`src/rtl/deser_bitslip_align_ctrl.sv`:
```
// Word-alignment sequencer for a bank of ISERDES channels: serves one channel at a time,
// bitslipping it until its word matches the latched training pattern CHECK_LEN times in a row.
module deser_bitslip_align_ctrl #(
    parameter  int NCH       = 4,
    parameter  int DESERF    = 8,
    parameter  int SETTLE    = 4,
    parameter  int CHECK_LEN = 8,
    parameter  int MAX_SLIPS = 16,
    localparam int CHW       = (NCH > 1) ? $clog2(NCH) : 1,
    localparam int SCW       = $clog2(MAX_SLIPS + 1)
) (
    input  logic                  GCLK,
    input  logic                  RESET,
    input  logic                  START,
    input  logic [DESERF-1:0]     TRAIN_PATTERN,
    input  logic [NCH*DESERF-1:0] DATAIN,
    output logic [NCH-1:0]        DESERSYNC,
    output logic [NCH-1:0]        ALIGNED,
    output logic [NCH-1:0]        FAILED,
    output logic                  BUSY,
    output logic                  DONE,
    output logic [CHW-1:0]        CUR_CH,
    output logic [SCW-1:0]        SLIP_CNT
);

    localparam int STW = $clog2(SETTLE + 1);
    localparam int MCW = $clog2(CHECK_LEN + 1);

    typedef enum logic [2:0] {
        S_IDLE, S_WAIT, S_CHECK, S_SLIP, S_NEXT, S_FIN
    } state_t;

    state_t                    r_state, w_state_nxt;
    logic [DESERF-1:0]         r_pattern;
    logic [NCH-1:0]            r_desersync, r_aligned, r_failed;
    logic                      r_busy, r_done;
    logic [CHW-1:0]            r_cur_ch;
    logic [SCW-1:0]            r_slip_cnt;
    logic [STW-1:0]            r_settle;
    logic [MCW-1:0]            r_match;

    logic [NCH-1:0][DESERF-1:0] w_words;
    logic [NCH-1:0]            w_lane_match;
    logic [NCH-1:0]            w_cur_onehot;
    logic                      w_cur_match;
    logic                      w_settle_done, w_qual_done, w_budget_left, w_last_ch;

    assign w_words = DATAIN;

    // Every lane compares in parallel; the channel in service picks its result.
    for (genvar k = 0; k < NCH; k++) begin : g_lane
        assign w_lane_match[k] = (w_words[k] == r_pattern);
    end

    always_comb begin
        w_cur_onehot = '0;
        w_cur_match  = 1'b0;
        for (int k = 0; k < NCH; k++) begin
            if (r_cur_ch == CHW'(k)) begin
                w_cur_onehot[k] = 1'b1;
                w_cur_match     = w_lane_match[k];
            end
        end
    end

    assign w_settle_done = (r_settle == STW'(SETTLE - 1));
    assign w_qual_done   = (r_match == MCW'(CHECK_LEN - 1));
    assign w_budget_left = (r_slip_cnt != SCW'(MAX_SLIPS));
    assign w_last_ch     = (r_cur_ch == CHW'(NCH - 1));

    always_ff @(posedge GCLK) begin
        if (RESET) r_state <= S_IDLE;
        else       r_state <= w_state_nxt;
    end

    always_comb begin
        w_state_nxt = r_state;
        case (r_state)
            S_IDLE, S_FIN: if (START) w_state_nxt = S_WAIT;
            S_WAIT:        if (w_settle_done) w_state_nxt = S_CHECK;
            S_CHECK: begin
                if (w_cur_match) begin
                    if (w_qual_done) w_state_nxt = S_NEXT;
                end else if (w_budget_left) begin
                    w_state_nxt = S_SLIP;
                end else begin
                    w_state_nxt = S_NEXT;
                end
            end
            S_SLIP:        w_state_nxt = S_WAIT;
            S_NEXT:        w_state_nxt = w_last_ch ? S_FIN : S_WAIT;
            default:       w_state_nxt = S_IDLE;
        endcase
    end

    always_ff @(posedge GCLK) begin
        if (RESET) begin
            r_pattern   <= '0;
            r_desersync <= '0;
            r_aligned   <= '0;
            r_failed    <= '0;
            r_busy      <= 1'b0;
            r_done      <= 1'b0;
            r_cur_ch    <= '0;
            r_slip_cnt  <= '0;
            r_settle    <= '0;
            r_match     <= '0;
        end else begin
            // The bitslip strobe is a one-cycle pulse issued on entry to SLIP.
            r_desersync <= '0;
            case (r_state)
                S_IDLE, S_FIN: begin
                    if (START) begin
                        r_pattern  <= TRAIN_PATTERN;
                        r_aligned  <= '0;
                        r_failed   <= '0;
                        r_done     <= 1'b0;
                        r_busy     <= 1'b1;
                        r_cur_ch   <= '0;
                        r_slip_cnt <= '0;
                        r_settle   <= '0;
                    end
                end
                S_WAIT: begin
                    if (w_settle_done) r_match  <= '0;
                    else               r_settle <= r_settle + 1'b1;
                end
                S_CHECK: begin
                    if (w_cur_match) begin
                        r_match <= r_match + 1'b1;
                        if (w_qual_done) r_aligned <= r_aligned | w_cur_onehot;
                    end else if (w_budget_left) begin
                        r_desersync <= w_cur_onehot;
                        r_slip_cnt  <= r_slip_cnt + 1'b1;
                    end else begin
                        r_failed <= r_failed | w_cur_onehot;
                    end
                end
                S_SLIP: r_settle <= '0;
                S_NEXT: begin
                    if (w_last_ch) begin
                        r_busy <= 1'b0;
                        r_done <= 1'b1;
                    end else begin
                        r_cur_ch   <= r_cur_ch + 1'b1;
                        r_slip_cnt <= '0;
                        r_settle   <= '0;
                    end
                end
                default: ;
            endcase
        end
    end

    assign DESERSYNC = r_desersync;
    assign ALIGNED   = r_aligned;
    assign FAILED    = r_failed;
    assign BUSY      = r_busy;
    assign DONE      = r_done;
    assign CUR_CH    = r_cur_ch;
    assign SLIP_CNT  = r_slip_cnt;

endmodule

```
`config.mk`:
```
export PLATFORM = ihp-sg13g2
export DESIGN_NAME = deser_bitslip_align_ctrl
export DESIGN_NICKNAME = d
export VERILOG_FILES = /design/src/rtl/deser_bitslip_align_ctrl.sv
export SDC_FILE = /design/constraint.sdc
export NUM_CORES = 1
export LEC_CHECK = 0
export BUFFER_PORTS_ARGS = -buffer_cell sg13g2_buf_2
export CAP_MARGIN = 40
export CORE_MARGIN = 20
export CORE_UTILIZATION = 49
export DETAILED_ROUTE_END_ITERATION = 16
export PLACE_DENSITY = 0.82
export SYNTH_ARGS = -nofsm -noshare
export SYNTH_HDL_FRONTEND = slang
export SYNTH_SLANG_ARGS = --single-unit
```
`constraint.sdc`:
```
create_clock -name GCLK -period 2.44 [get_ports GCLK]
set_input_delay 0.488 -clock GCLK [delete_from_list [all_inputs] [get_ports GCLK]]
set_output_delay 0.488 -clock GCLK [all_outputs]
set_load 0.02 [all_outputs]
```
* Yosys cells after proc, flatten, opt, wreduce, memory -nomap -nowiden
Index checks and enable logic that the tools add are counted.
** Word-level totals
- Memory bits (writable) :: 0
- Bits in read-only memories :: 0
- Output and inout port bits :: 21
- Logic and storage cells :: 106
- Register bits after elaboration :: 39
- Bits of input ports :: 43
- Memories :: 0
- Latch bits :: 0
** Operators by class
- Reductions and logical operators :: 18
- Bitwise gates (word level) :: 4
- Div/mod/pow operators :: 0
- Shifts and indexed selects :: 0
- Equal/unequal tests :: 26
- Multipliers :: 0
- Multiplexer cells :: 43
- Order comparisons :: 0
- Add/subtract/negate cells :: 4
** Operators with widths (number)
- 8-bit == test :: 4
- 4-bit two-way mux :: 7
- 3-bit two-way mux :: 9
- 4-bit case mux with 2 select lines :: 3
- 5-bit two-way mux :: 4
- 2-bit != test, second input constant :: 10
- 3-bit case mux with 5 select lines :: 1
- 5-bit case mux with 3 select lines :: 1
- 1-bit two-way mux :: 12
- 3-bit case mux with 4 select lines :: 1
- 3-bit AND reduction :: 4
- 4-bit AND reduction :: 3
- 3-bit by 2-bit == test with 1-bit output, second input constant :: 3
- 4-bit bitwise OR :: 2
- 3-bit == test, second input constant :: 2
- 2-bit nonzero test :: 3
- 5-bit by 1-bit adder with 5-bit output, second input constant :: 1
- 5-bit != test, second input constant :: 1
- 5-bit AND reduction :: 1
- 4-bit by 1-bit adder with 4-bit output, second input constant :: 1
- 2-bit == test, second input constant :: 2
- 4-bit by 3-bit == test with 1-bit output, second input constant :: 1
- 2-bit two-way mux :: 2
- 1-bit case mux with 2 select lines :: 2
- other kinds (14) :: 15

* Depth between registers and ports, before layout
Gate-level depths: netlist of run 1.
- Word-level depth :: 7
- Mapped depth :: 9
- Mapped depth without buffers :: 6

* Worst setup path before layout of run 1
Ideal clock, no wire load.
- Path kind :: input -> register
- Start point :: input port DATAIN[23]
- End point :: register r_match[1]
- Arrival :: 1329 ps
- Stages on the path :: 8
- Path buffers :: 2
- Path slack :: 992 ps
- Required time :: 2321 ps
- Library setup time :: 119 ps
- Cells stage by stage :: xor2_1 > nor4_1 > nand4_1 > nand4_1 > buf_4 > buf_8 > nand3_1 > mux2_1
** Between the ends
- Cells in the longest elaborated chain, start to end :: 5
** Ends and longest elaborated chain
- start: declaration :: RTL line 16 : input logic [NCH*DESERF-1:0] DATAIN,
- 8-bit == test :: RTL line 52 : assign w_lane_match[k] = (w_words[k] == r_pattern);
- 1-bit two-way mux (2 in series) :: RTL line 59 : if (r_cur_ch == CHW'(k)) begin
- 2-bit != test (no source line)
- 3-bit AND reduction (no source line)
- end signal: assignment :: RTL line 130 : r_match <= r_match + 1'b1;
- end: declaration :: RTL line 40 : logic [MCW-1:0] r_match;
Every way passes these cells.
A chain may end at the register's enable or synchronous reset.

* Worst setup path after layout of run 1
- Start point :: input port DATAIN[19]
- End point :: register r_slip_cnt[2], in the netlist SLIP_CNT[2]
** Between the ends
- Cells in the longest elaborated chain, start to end :: 5
** Ends and longest elaborated chain
- 8-bit == test :: RTL line 52
- 1-bit two-way mux (2 in series) :: RTL line 59
- 2-bit != test (no source line)
- 5-bit AND reduction (no source line)
- end signal: assignment :: RTL line 134 : r_slip_cnt <= r_slip_cnt + 1'b1;
- end: declaration :: RTL line 38 : logic [SCW-1:0] r_slip_cnt;
Every way passes these cells.

==> flow_summary.yaml, run 1 <==
status:
  status: "finished, final reports clean"
timing:
  tns_ps: 0
  relSlewSlack_pct: 72.4
  rsz0062_at_grt: "no"
  fin_skew_ps: 4.13
  fmax_mhz: 594
  report.final.slew_viol_count: 0
  period_share_pct: 69.0
  tightest_slew_ps: 692
  period_needed_ps: 1680
  hold_violations: 0
  setup_violations: 0
  drv_fanout: 0
worst_setup_path:
  crit_required_ps: 2550
  crit_path_start_kind: "input pin"
  worstPathArrival_ps: 1790
  worstPathMaxFanout: 8
  crit_type: "in2reg"
  endpoint_kind: "register"
route:
  dr_wl_metal4_um: 196
  via_per_inst: 5.49
  metal2Wirelength_mm: 5.28
  drt_first_pass_iters: 4
  initialDrtViolationCount: 127
  drtAntennaViolNets: 0
  wl_mm: 8.89
  drc: 0
  dr_wl_metal3_mm: 3.41
  routedWlPerCell_um: 22.7
  vias: 2151
yosys:
  synth_area_per_cell_um2: 15.7
  synth_cell_types: 34
  ys_ff_latch: 39
  ys_seq_area_share_pct: 43.7
  synth.cell_area_um2: 4370
  synth_top_flop_cell: "dfrbpq_1"
  yosysWarnings: 1
  synth_cells: 279
cts:
  clock_sinks: 39
  clk_transition_reported_paths_ps: 40
  cts-root-buf: "buf_4"
  cts_resized: 0
  numCtsBuffers: 9
  htree_levels: 3
  clkLatencyLatePin_ps: 230
  cts_tree: "built"
  clk_path_buf_depth: 2
  cts_hold_buf: 0
  postCtsSetupBuffers: 0
global_routing:
  grt_antenna_before_repair: 0
  first_global_vias: 2159
  grt_max_degree: 9
  grt_pass1_wl_mm: 13.8
  overflow: 0
  track_usage_pct: 7.04
placed_design:
  numPortBuffers: 63
  placed_cell_area_um2: 5120
  globalplace.congestion: 0.497
  dp_hpwl_mm: 7.26
die:
  n_tap_cell: 0
  rows: 24
  dieArea_um2: 18100
  fp.coreArea_um2: 8530
  die_height_um: 134
  dieWidth_um: 134
  start_util_pct: 51.2
  pin_count: 64
cells_and_area:
  antennaDiodeCount: 0
  final_net_count: 436
  fin_area_um2: 5260
  synthToLayoutAreaGrowth_pct: 20.3
  final_util_pct: 61.6
  drive_above_1_share_pct: 21.4
pwr:
  ir_drop_uv: 2520
  cellLeakagePower_uw: 0.229
  power_density_nw_per_um2: 246
flow_run:
  cap_violations: 0
worst_hold_path:
  min_path_type: "reg2reg"
state kept, by name, indices dropped and copies added, names as in the netlist:
signal,cells
r_match,4
r_state,3
r_settle,3
r_pattern,8
CUR_CH,2
SLIP_CNT,5
DONE,1
ALIGNED,4
DESERSYNC,4
FAILED,4
BUSY,1
area by class of cell:
class                           instances  area (um2)
Clock inverter                          1        5.44
Fill cell                             449        3280
Sequential cell                        39        1910
Tie cell                               39         283
Multi-Input combinational cell        207        2140
Clock buffer                            9         131
Inverter                               19         103
Timing Repair Buffer                   78         682
Yosys cell counts (all sizes together), types with 3 or more instances:
cell type  instances  area, um2
nor2              23        167
inv               19        103
nand4             11        120
and2               5       45.4
or4                7        112
nand3b             4       50.8
nor2b              5       45.4
xnor2             12        174
a22oi              3       32.5
nand2b             6       54.4
or2                4       38.1
nor4               8       87.1
nand3              9       81.6
o21ai              7       63.5
xor2              22        319
nand2             32        240
a21oi             28        254
mux2               4       74.4
buf               13        209
dfrbpq            39       1910
nor3              11       99.8
layer usage:
metal / part of all wire [%] / global-route usage (%) / vias to the layer above
Metal5: 0 / 0 / -
Metal4: 2.2 / 0.159 / 0
Metal3: 38 / 9.67 / 37
Metal2: 59 / 19.7 / 947
Metal1: - / - / 1167
worst paths after layout:
kind	from	to	slack [ps]	depth (start not counted)
max	DATAIN[19]	SLIP_CNT[2]	760	9
min reg2reg	FAILED[0]	FAILED[0]	290	2
min	FAILED[0]	FAILED[0]	290	2
max reg2reg	r_pattern[3]	SLIP_CNT[2]	760	8
cell usage in the layout, fill, tap and decap left out, drive strengths merged:
cell and n:
buf 87, dfrbpq 39, tiehi 39, nand2 32
a21oi 28, nor2 23, xor2 22, inv 20
xnor2 12, nand4 11, nor3 11, nand3 9
nor4 8, o21ai 7, or4 7, nand2b 6
and2 5, nor2b 5, nand3b 4, or2 4
mux2 4, a22oi 3, a221oi 2, or3 2
and3 1, a21o 1
per-stage QoR:
step                      hold slack, ps  setup WS [ps]  std cells  total power, uW
after floorplan                      265            992        317              979
after global placement               277            580        382             1020
after detailed placement             282            522        382             1020
after CTS                            297            753        392             1300
after global routing                 319            649        392             1340
final                                291            756        392             1290
power by group:
part,switching [uW],internal (uW)
logic,57.7,55.8
clock network,141,136
registers,16.0,884
total,214,1080
cell families (layout without fill, tap and decap cells):
group / Yosys count / after routing / synth area share, %
compound gates: 41 / 41 / 8.96
xor+xnor: 34 / 34 / 11.3
buf+inv: 32 / 107 / 7.14
flops: 39 / 39 / 43.7
mux: 4 / 4 / 1.70
other cells: 1 / 39 / 0.166
simple gates: 128 / 128 / 27.0
worst max-delay path: stages:
cell     delay, ps
buf_2           60
xor2_1         100
nor4_1         220
nand4_1        150
nand4_1        160
buf_1          190
buf_2          150
mux2_2         190
a21oi_1         70
(Power assumes the default switching activity.)
==> inputs of run 2 (changes only) <==
==> constraint.sdc (replaced) <==
create_clock -name GCLK -period 1.6 [get_ports GCLK]
set_input_delay 0.32 -clock GCLK [delete_from_list [all_inputs] [get_ports GCLK]]
set_output_delay 0.32 -clock GCLK [all_outputs]
set_load 0.02 [all_outputs]
==> run 2 against run 1 <==
Net effect:
- clock skew grew 1.3 ps
- non-clock buffer count grew 2
- power grew 52%
- combinational power grew 52%
- global-route usage shrank 0.30 points
- via count shrank 1.9%
- critical endpoint is now SLIP_CNT[4]
==> flow_summary.yaml, run 2 (synthesized netlist as in run 1, its figures left out) <==
placed_design:
  numPortBuffers: 63
  dp_hpwl_mm: 7.12
  globalplace.congestion: 0.500
  pre_cts_ws_ps: 78.9
global_routing:
  track_usage_pct: 6.75
  overflow: 0
  metal3_usage_pct: 9.26
  grt_util_metal2_pct: 19.0
  use_metal4_pct: 0
  first_global_vias: 2119
  grt_pass1_wl_mm: 13.3
  busiest_layer: "Metal2"
  grt_max_degree: 9
  grt_antenna_before_repair: 0
die:
  start_util_pct: 51.2
  pin_count: 64
  dieArea_um2: 18100
  n_tap_cell: 0
  die_height_um: 134
  fp.coreArea_um2: 8530
  rows: 24
  dieWidth_um: 134
timing:
  holdWs_ps: 237
  hold_violations: 0
  report.final.slew_viol_count: 0
  period_needed_ps: 1470
  fmax_mhz: 679
  tns_ps: 0
  drv_fanout: 0
  tightest_slew_ps: 269
  period_share_pct: 92.0
  fin_skew_ps: 5.42
  relSlewSlack_pct: 89.3
  setup_violations: 0
  fin_ws_ps: 128
  rsz0062_at_grt: "no"
worst_hold_path:
  min_path_type: "in2reg"
  hold_path.startpoint: "RESET"
worst_setup_path:
  worstPathArrival_ps: 1570
  crit_path_frequent_cell: "nand4_1"
  path_depth: 8
  critPathTopFamily: "simple AND/OR/NAND/NOR gates"
  crit_required_ps: 1700
  crit_end: "SLIP_CNT[4]"
  worstPathCellList: "xor2_1 > nor4_1 > nand4_1 > nand4_1 > buf_8 > buf_1 > or4_2 > nand3_1"
  r2r_end: "SLIP_CNT[4]"
  crit_start: "r_pattern[3]"
  r2r_cells: 8
  crit_buf_inv: 2
  r2r_start: "r_pattern[3]"
  regToRegSetupSlack_ps: 130
  max_stage_delay_ps: 300
  endpoint_kind: "register"
  worstPathMaxFanout: 8
  critical-path-slowest-cell: "dfrbpq_1"
  crit_type: "reg2reg"
  crit_path_start_kind: "register"
pwr:
  power_density_nw_per_um2: 371
  cellLeakagePower_uw: 0.224
  ir_drop_uv: 2610
flow_run:
  cap_violations: 0
route:
  routedWlPerCell_um: 22.1
  via_per_inst: 5.36
  initialDrtViolationCount: 53
  vias: 2111
  drtAntennaViolNets: 0
  drc: 0
  drt_first_pass_iters: 4
  wl_mm: 8.71
cts:
  clk_transition_reported_paths_ps: 40
  numCtsBuffers: 9
  clk_path_buf_depth: 2
  cts-root-buf: "buf_4"
  cts_hold_buf: 0
  cts_tree: "built"
  htree_levels: 3
  clkLatencyLatePin_ps: 220
  cts_resized: 0
  clock_sinks: 39
  postCtsSetupBuffers: 0
cells_and_area:
  antennaDiodeCount: 0
  layout_common_cells: "buf_2 (64), dfrbpq_1 (39), tiehi (39), nand2_1 (30), a21oi_1 (28)"
  drive_above_1_share_pct: 21.6
  final_net_count: 438
  largest_register: "r_pattern"
  synthToLayoutAreaGrowth_pct: 21.0
  final.fill_count: 468
  final_common_cell: "buf_2"
  largest_reg_flops: 8
status:
  status: "finished, final reports clean"
==> run 2: stage by stage <==
step | total power (uW) | area (um2) | cells | utilization, %
after floorplan | 1490 | 4650 | 317 | -
after global placement | 1550 | 5150 | 384 | 60.4
after detailed placement | 1560 | 5150 | 384 | 60.4
after CTS | 1980 | 5290 | 394 | 61.9
after global routing | 2030 | 5290 | 394 | 61.9
final | 1960 | 5290 | 394 | 61.9
==> run 2: worst register-to-register path, stage delays in order (launching register included) <==
cell and delay [ps]:
dfrbpq_1 300, xor2_1 150, nor4_1 80, nand4_1 60
nand4_1 210, buf_8 150, buf_1 120, or4_2 240
nand3_1 50
==> run 2: worst min-delay path by stage <==
stage,depth (start not counted),to,slack (ps)
2_1_floorplan,2,r_settle[2],260
3_3_place_gp,2,r_settle[2],280
3_5_place_dp,2,ALIGNED[3],280
4_1_cts,2,SLIP_CNT[2],230
5_1_grt,2,SLIP_CNT[2],220
6_report,2,SLIP_CNT[2],240
==> run 2: cell type report <==
| type | instances | area [um2] | area share (%) |
|---|---|---|---|
| clock buffer | 9 | 131 | 2.47 |
| tie | 39 | 283 | 5.35 |
| sequential | 39 | 1910 | 36.1 |
| multi-input combinational | 207 | 2140 | 40.5 |
| timing repair buffer | 80 | 713 | 13.5 |
| inverter | 19 | 103 | 1.96 |
| clock inverter | 1 | 5.44 | 0.103 |
==> run 2: routing by layer <==
layer	up-vias	routed length, um	share of wire, %
Metal5	-	0	0
Metal4	0	143	1.6
Metal3	30	3330	38
Metal2	906	5240	60
Metal1	1175	-	-
==> run 2: power by group <==
part | switching [uW] | total [uW] | internal, uW
combinational | 87.2 | 173 | 85.8
clock | 210 | 418 | 208
sequential | 24.3 | 1370 | 1350
==> inputs of run 3 (changes only) <==
--- a/config.mk
+++ b/config.mk
@@ -5,10 +5,11 @@
 export SDC_FILE = /design/constraint.sdc
 export NUM_CORES = 1
 export LEC_CHECK = 0
-export BUFFER_PORTS_ARGS = -buffer_cell sg13g2_buf_2
+export BUFFER_PORTS_ARGS = -buffer_cell sg13g2_buf_4
 export CAP_MARGIN = 40
 export CORE_MARGIN = 20
 export CORE_UTILIZATION = 49
+export CTS_BUF_LIST = sg13g2_buf_2
 export DETAILED_ROUTE_END_ITERATION = 16
 export PLACE_DENSITY = 0.82
 export SYNTH_ARGS = -nofsm -noshare
==> run 3 against run 2 <==
Net effect:
- worst hold slack worse by 23 ps
- final cell count is 0.51% higher
- fmax is 1.7% higher
- combinational power is 18% higher
- via count is 6.9% higher
- power is 3.7% lower
- non-clock buffer count is 2 higher
- clock skew is 7.9 ps higher
- design area is 6.2% higher
- first-iteration DRC count grew to 2.9 times the previous value
- critical endpoint is now FAILED[2]
- largest cell class unchanged
- largest power group unchanged
- highest routed layer unchanged
==> flow_summary.yaml, run 3 (synthesized netlist as in run 1, its figures left out) <==
worst_setup_path:
  worstPathCellList: "xnor2_1 > nand3_1 > or4_1 > nand4_1 > buf_1 > buf_2 > or4_2 > a21oi_1"
  endpoint_kind: "register"
  crit_type: "reg2reg"
  critPathTopFamily: "simple AND/OR/NAND/NOR gates"
  worstPathArrival_ps: 1560
  crit_buf_inv: 2
  critical-path-slowest-cell: "dfrbpq_1"
  max_stage_delay_ps: 280
  crit_path_start_kind: "register"
  crit_required_ps: 1710
  worstPathMaxFanout: 8
timing:
  period_needed_ps: 1450
  report.final.slew_viol_count: 0
  hold_violations: 0
  tns_ps: 0
  drv_fanout: 0
  relSlewSlack_pct: 89.5
  fin_skew_ps: 13.3
  tightest_slew_ps: 264
  setup_violations: 0
  period_share_pct: 90.4
  rsz0062_at_grt: "no"
  fmax_mhz: 691
die:
  start_util_pct: 51.2
  dieArea_um2: 18100
  dieWidth_um: 134
  n_tap_cell: 0
  rows: 24
  die_height_um: 134
  fp.coreArea_um2: 8530
  pin_count: 64
pwr:
  power_density_nw_per_um2: 337
  ir_drop_uv: 9930
  cellLeakagePower_uw: 0.213
route:
  drt_first_pass_iters: 4
  routedWlPerCell_um: 23.9
  wl_mm: 9.46
  drtAntennaViolNets: 0
  dr_wl_metal4_um: 246
  via_per_inst: 5.70
  initialDrtViolationCount: 152
  metal2Wirelength_mm: 5.61
  dr_wl_metal3_mm: 3.60
  drc: 0
  vias: 2256
cells_and_area:
  layout_common_cells: "buf_4 (63), tiehi (39), dfrbpq_1 (32), nand2_1 (30), a21oi_1 (28)"
  largest_reg_flops: 8
  antennaDiodeCount: 0
  synthToLayoutAreaGrowth_pct: 28.4
  fin_cells: 396
  final_net_count: 440
  drive_above_1_share_pct: 23.5
  largest_register: "r_pattern"
  final_common_cell: "buf_4"
global_routing:
  first_global_vias: 2262
  grt_pass1_wl_mm: 15.1
  grt_antenna_before_repair: 0
  overflow: 0
  grt_max_degree: 9
  track_usage_pct: 7.67
cts:
  clkLatencyLatePin_ps: 250
  numCtsBuffers: 9
  htree_levels: 3
  clk_transition_reported_paths_ps: 60
  cts_tree: "built"
  clk_path_buf_depth: 2
  clock_sinks: 39
  cts-root-buf: "buf_2"
status:
  status: "finished, final reports clean"
placed_design:
  dp_hpwl_mm: 7.76
  dp.cells: 385
  numPortBuffers: 63
  globalplace.congestion: 0.496
flow_run:
  cap_violations: 0
worst_hold_path:
  min_path_type: "in2reg"
## run 3: cell count changes in the layout (fill, tap and decap cells not counted)
cell	previous run	this run
buf_1	15	18
buf_2	64	10
buf_4	9	63
buf_8	1	0
dfrbpq_1	39	32
dfrbpq_2	0	7
nor4_1	8	6
nor4_2	0	2
## run 3: layer usage
metal	vias up	track usage (%)	share of wire [%]
Metal1	1177	-	-
Metal2	1022	22.1	59
Metal3	57	10.2	38
Metal4	0	0	2.6
Metal5	-	0	0
## run 3: area by class of cell
class,count,area (um2)
clock buffer,9,81.6
clock inverter,1,5.44
fill,445,2920
inverter,19,103
multi-input combinational,207,2160
sequential,39,1920
tie,39,283
timing repair buffer,82,1050
## run 3: timing repair
action,4_1_cts,5_1_grt
setup endpoints to repair,0,22
hold buffers,0,0
setup buffers,0,1
gates resized for setup,0,9
## run 3: final timing paths
check | from | endpoint | slack (ps) | cells past startpoint
setup / recovery | r_pattern[0] | FAILED[2] | 150 | 8
hold reg to reg | ALIGNED[0] | ALIGNED[0] | 300 | 2
setup reg to reg | r_pattern[0] | FAILED[2] | 150 | 8
hold / removal | RESET | SLIP_CNT[2] | 210 | 2
## run 3: through the flow
step	utilization, %	worst slack, ps	hold slack (ps)	total power, uW	area, um2
global route	65.8	34.8	174	1960	5610
global placement	64.3	63.6	277	1580	5480
detailed placement	64.3	-6.32	290	1580	5480
CTS	65.3	4.18	200	1890	5570
floorplan	-	320	265	1490	4650
finish	65.8	154	213	1890	5610
## run 3: report_power, final
group | switching, uW | internal [uW]
clock | 204 | 113
combinational | 93.0 | 111
sequential | 24.9 | 1340
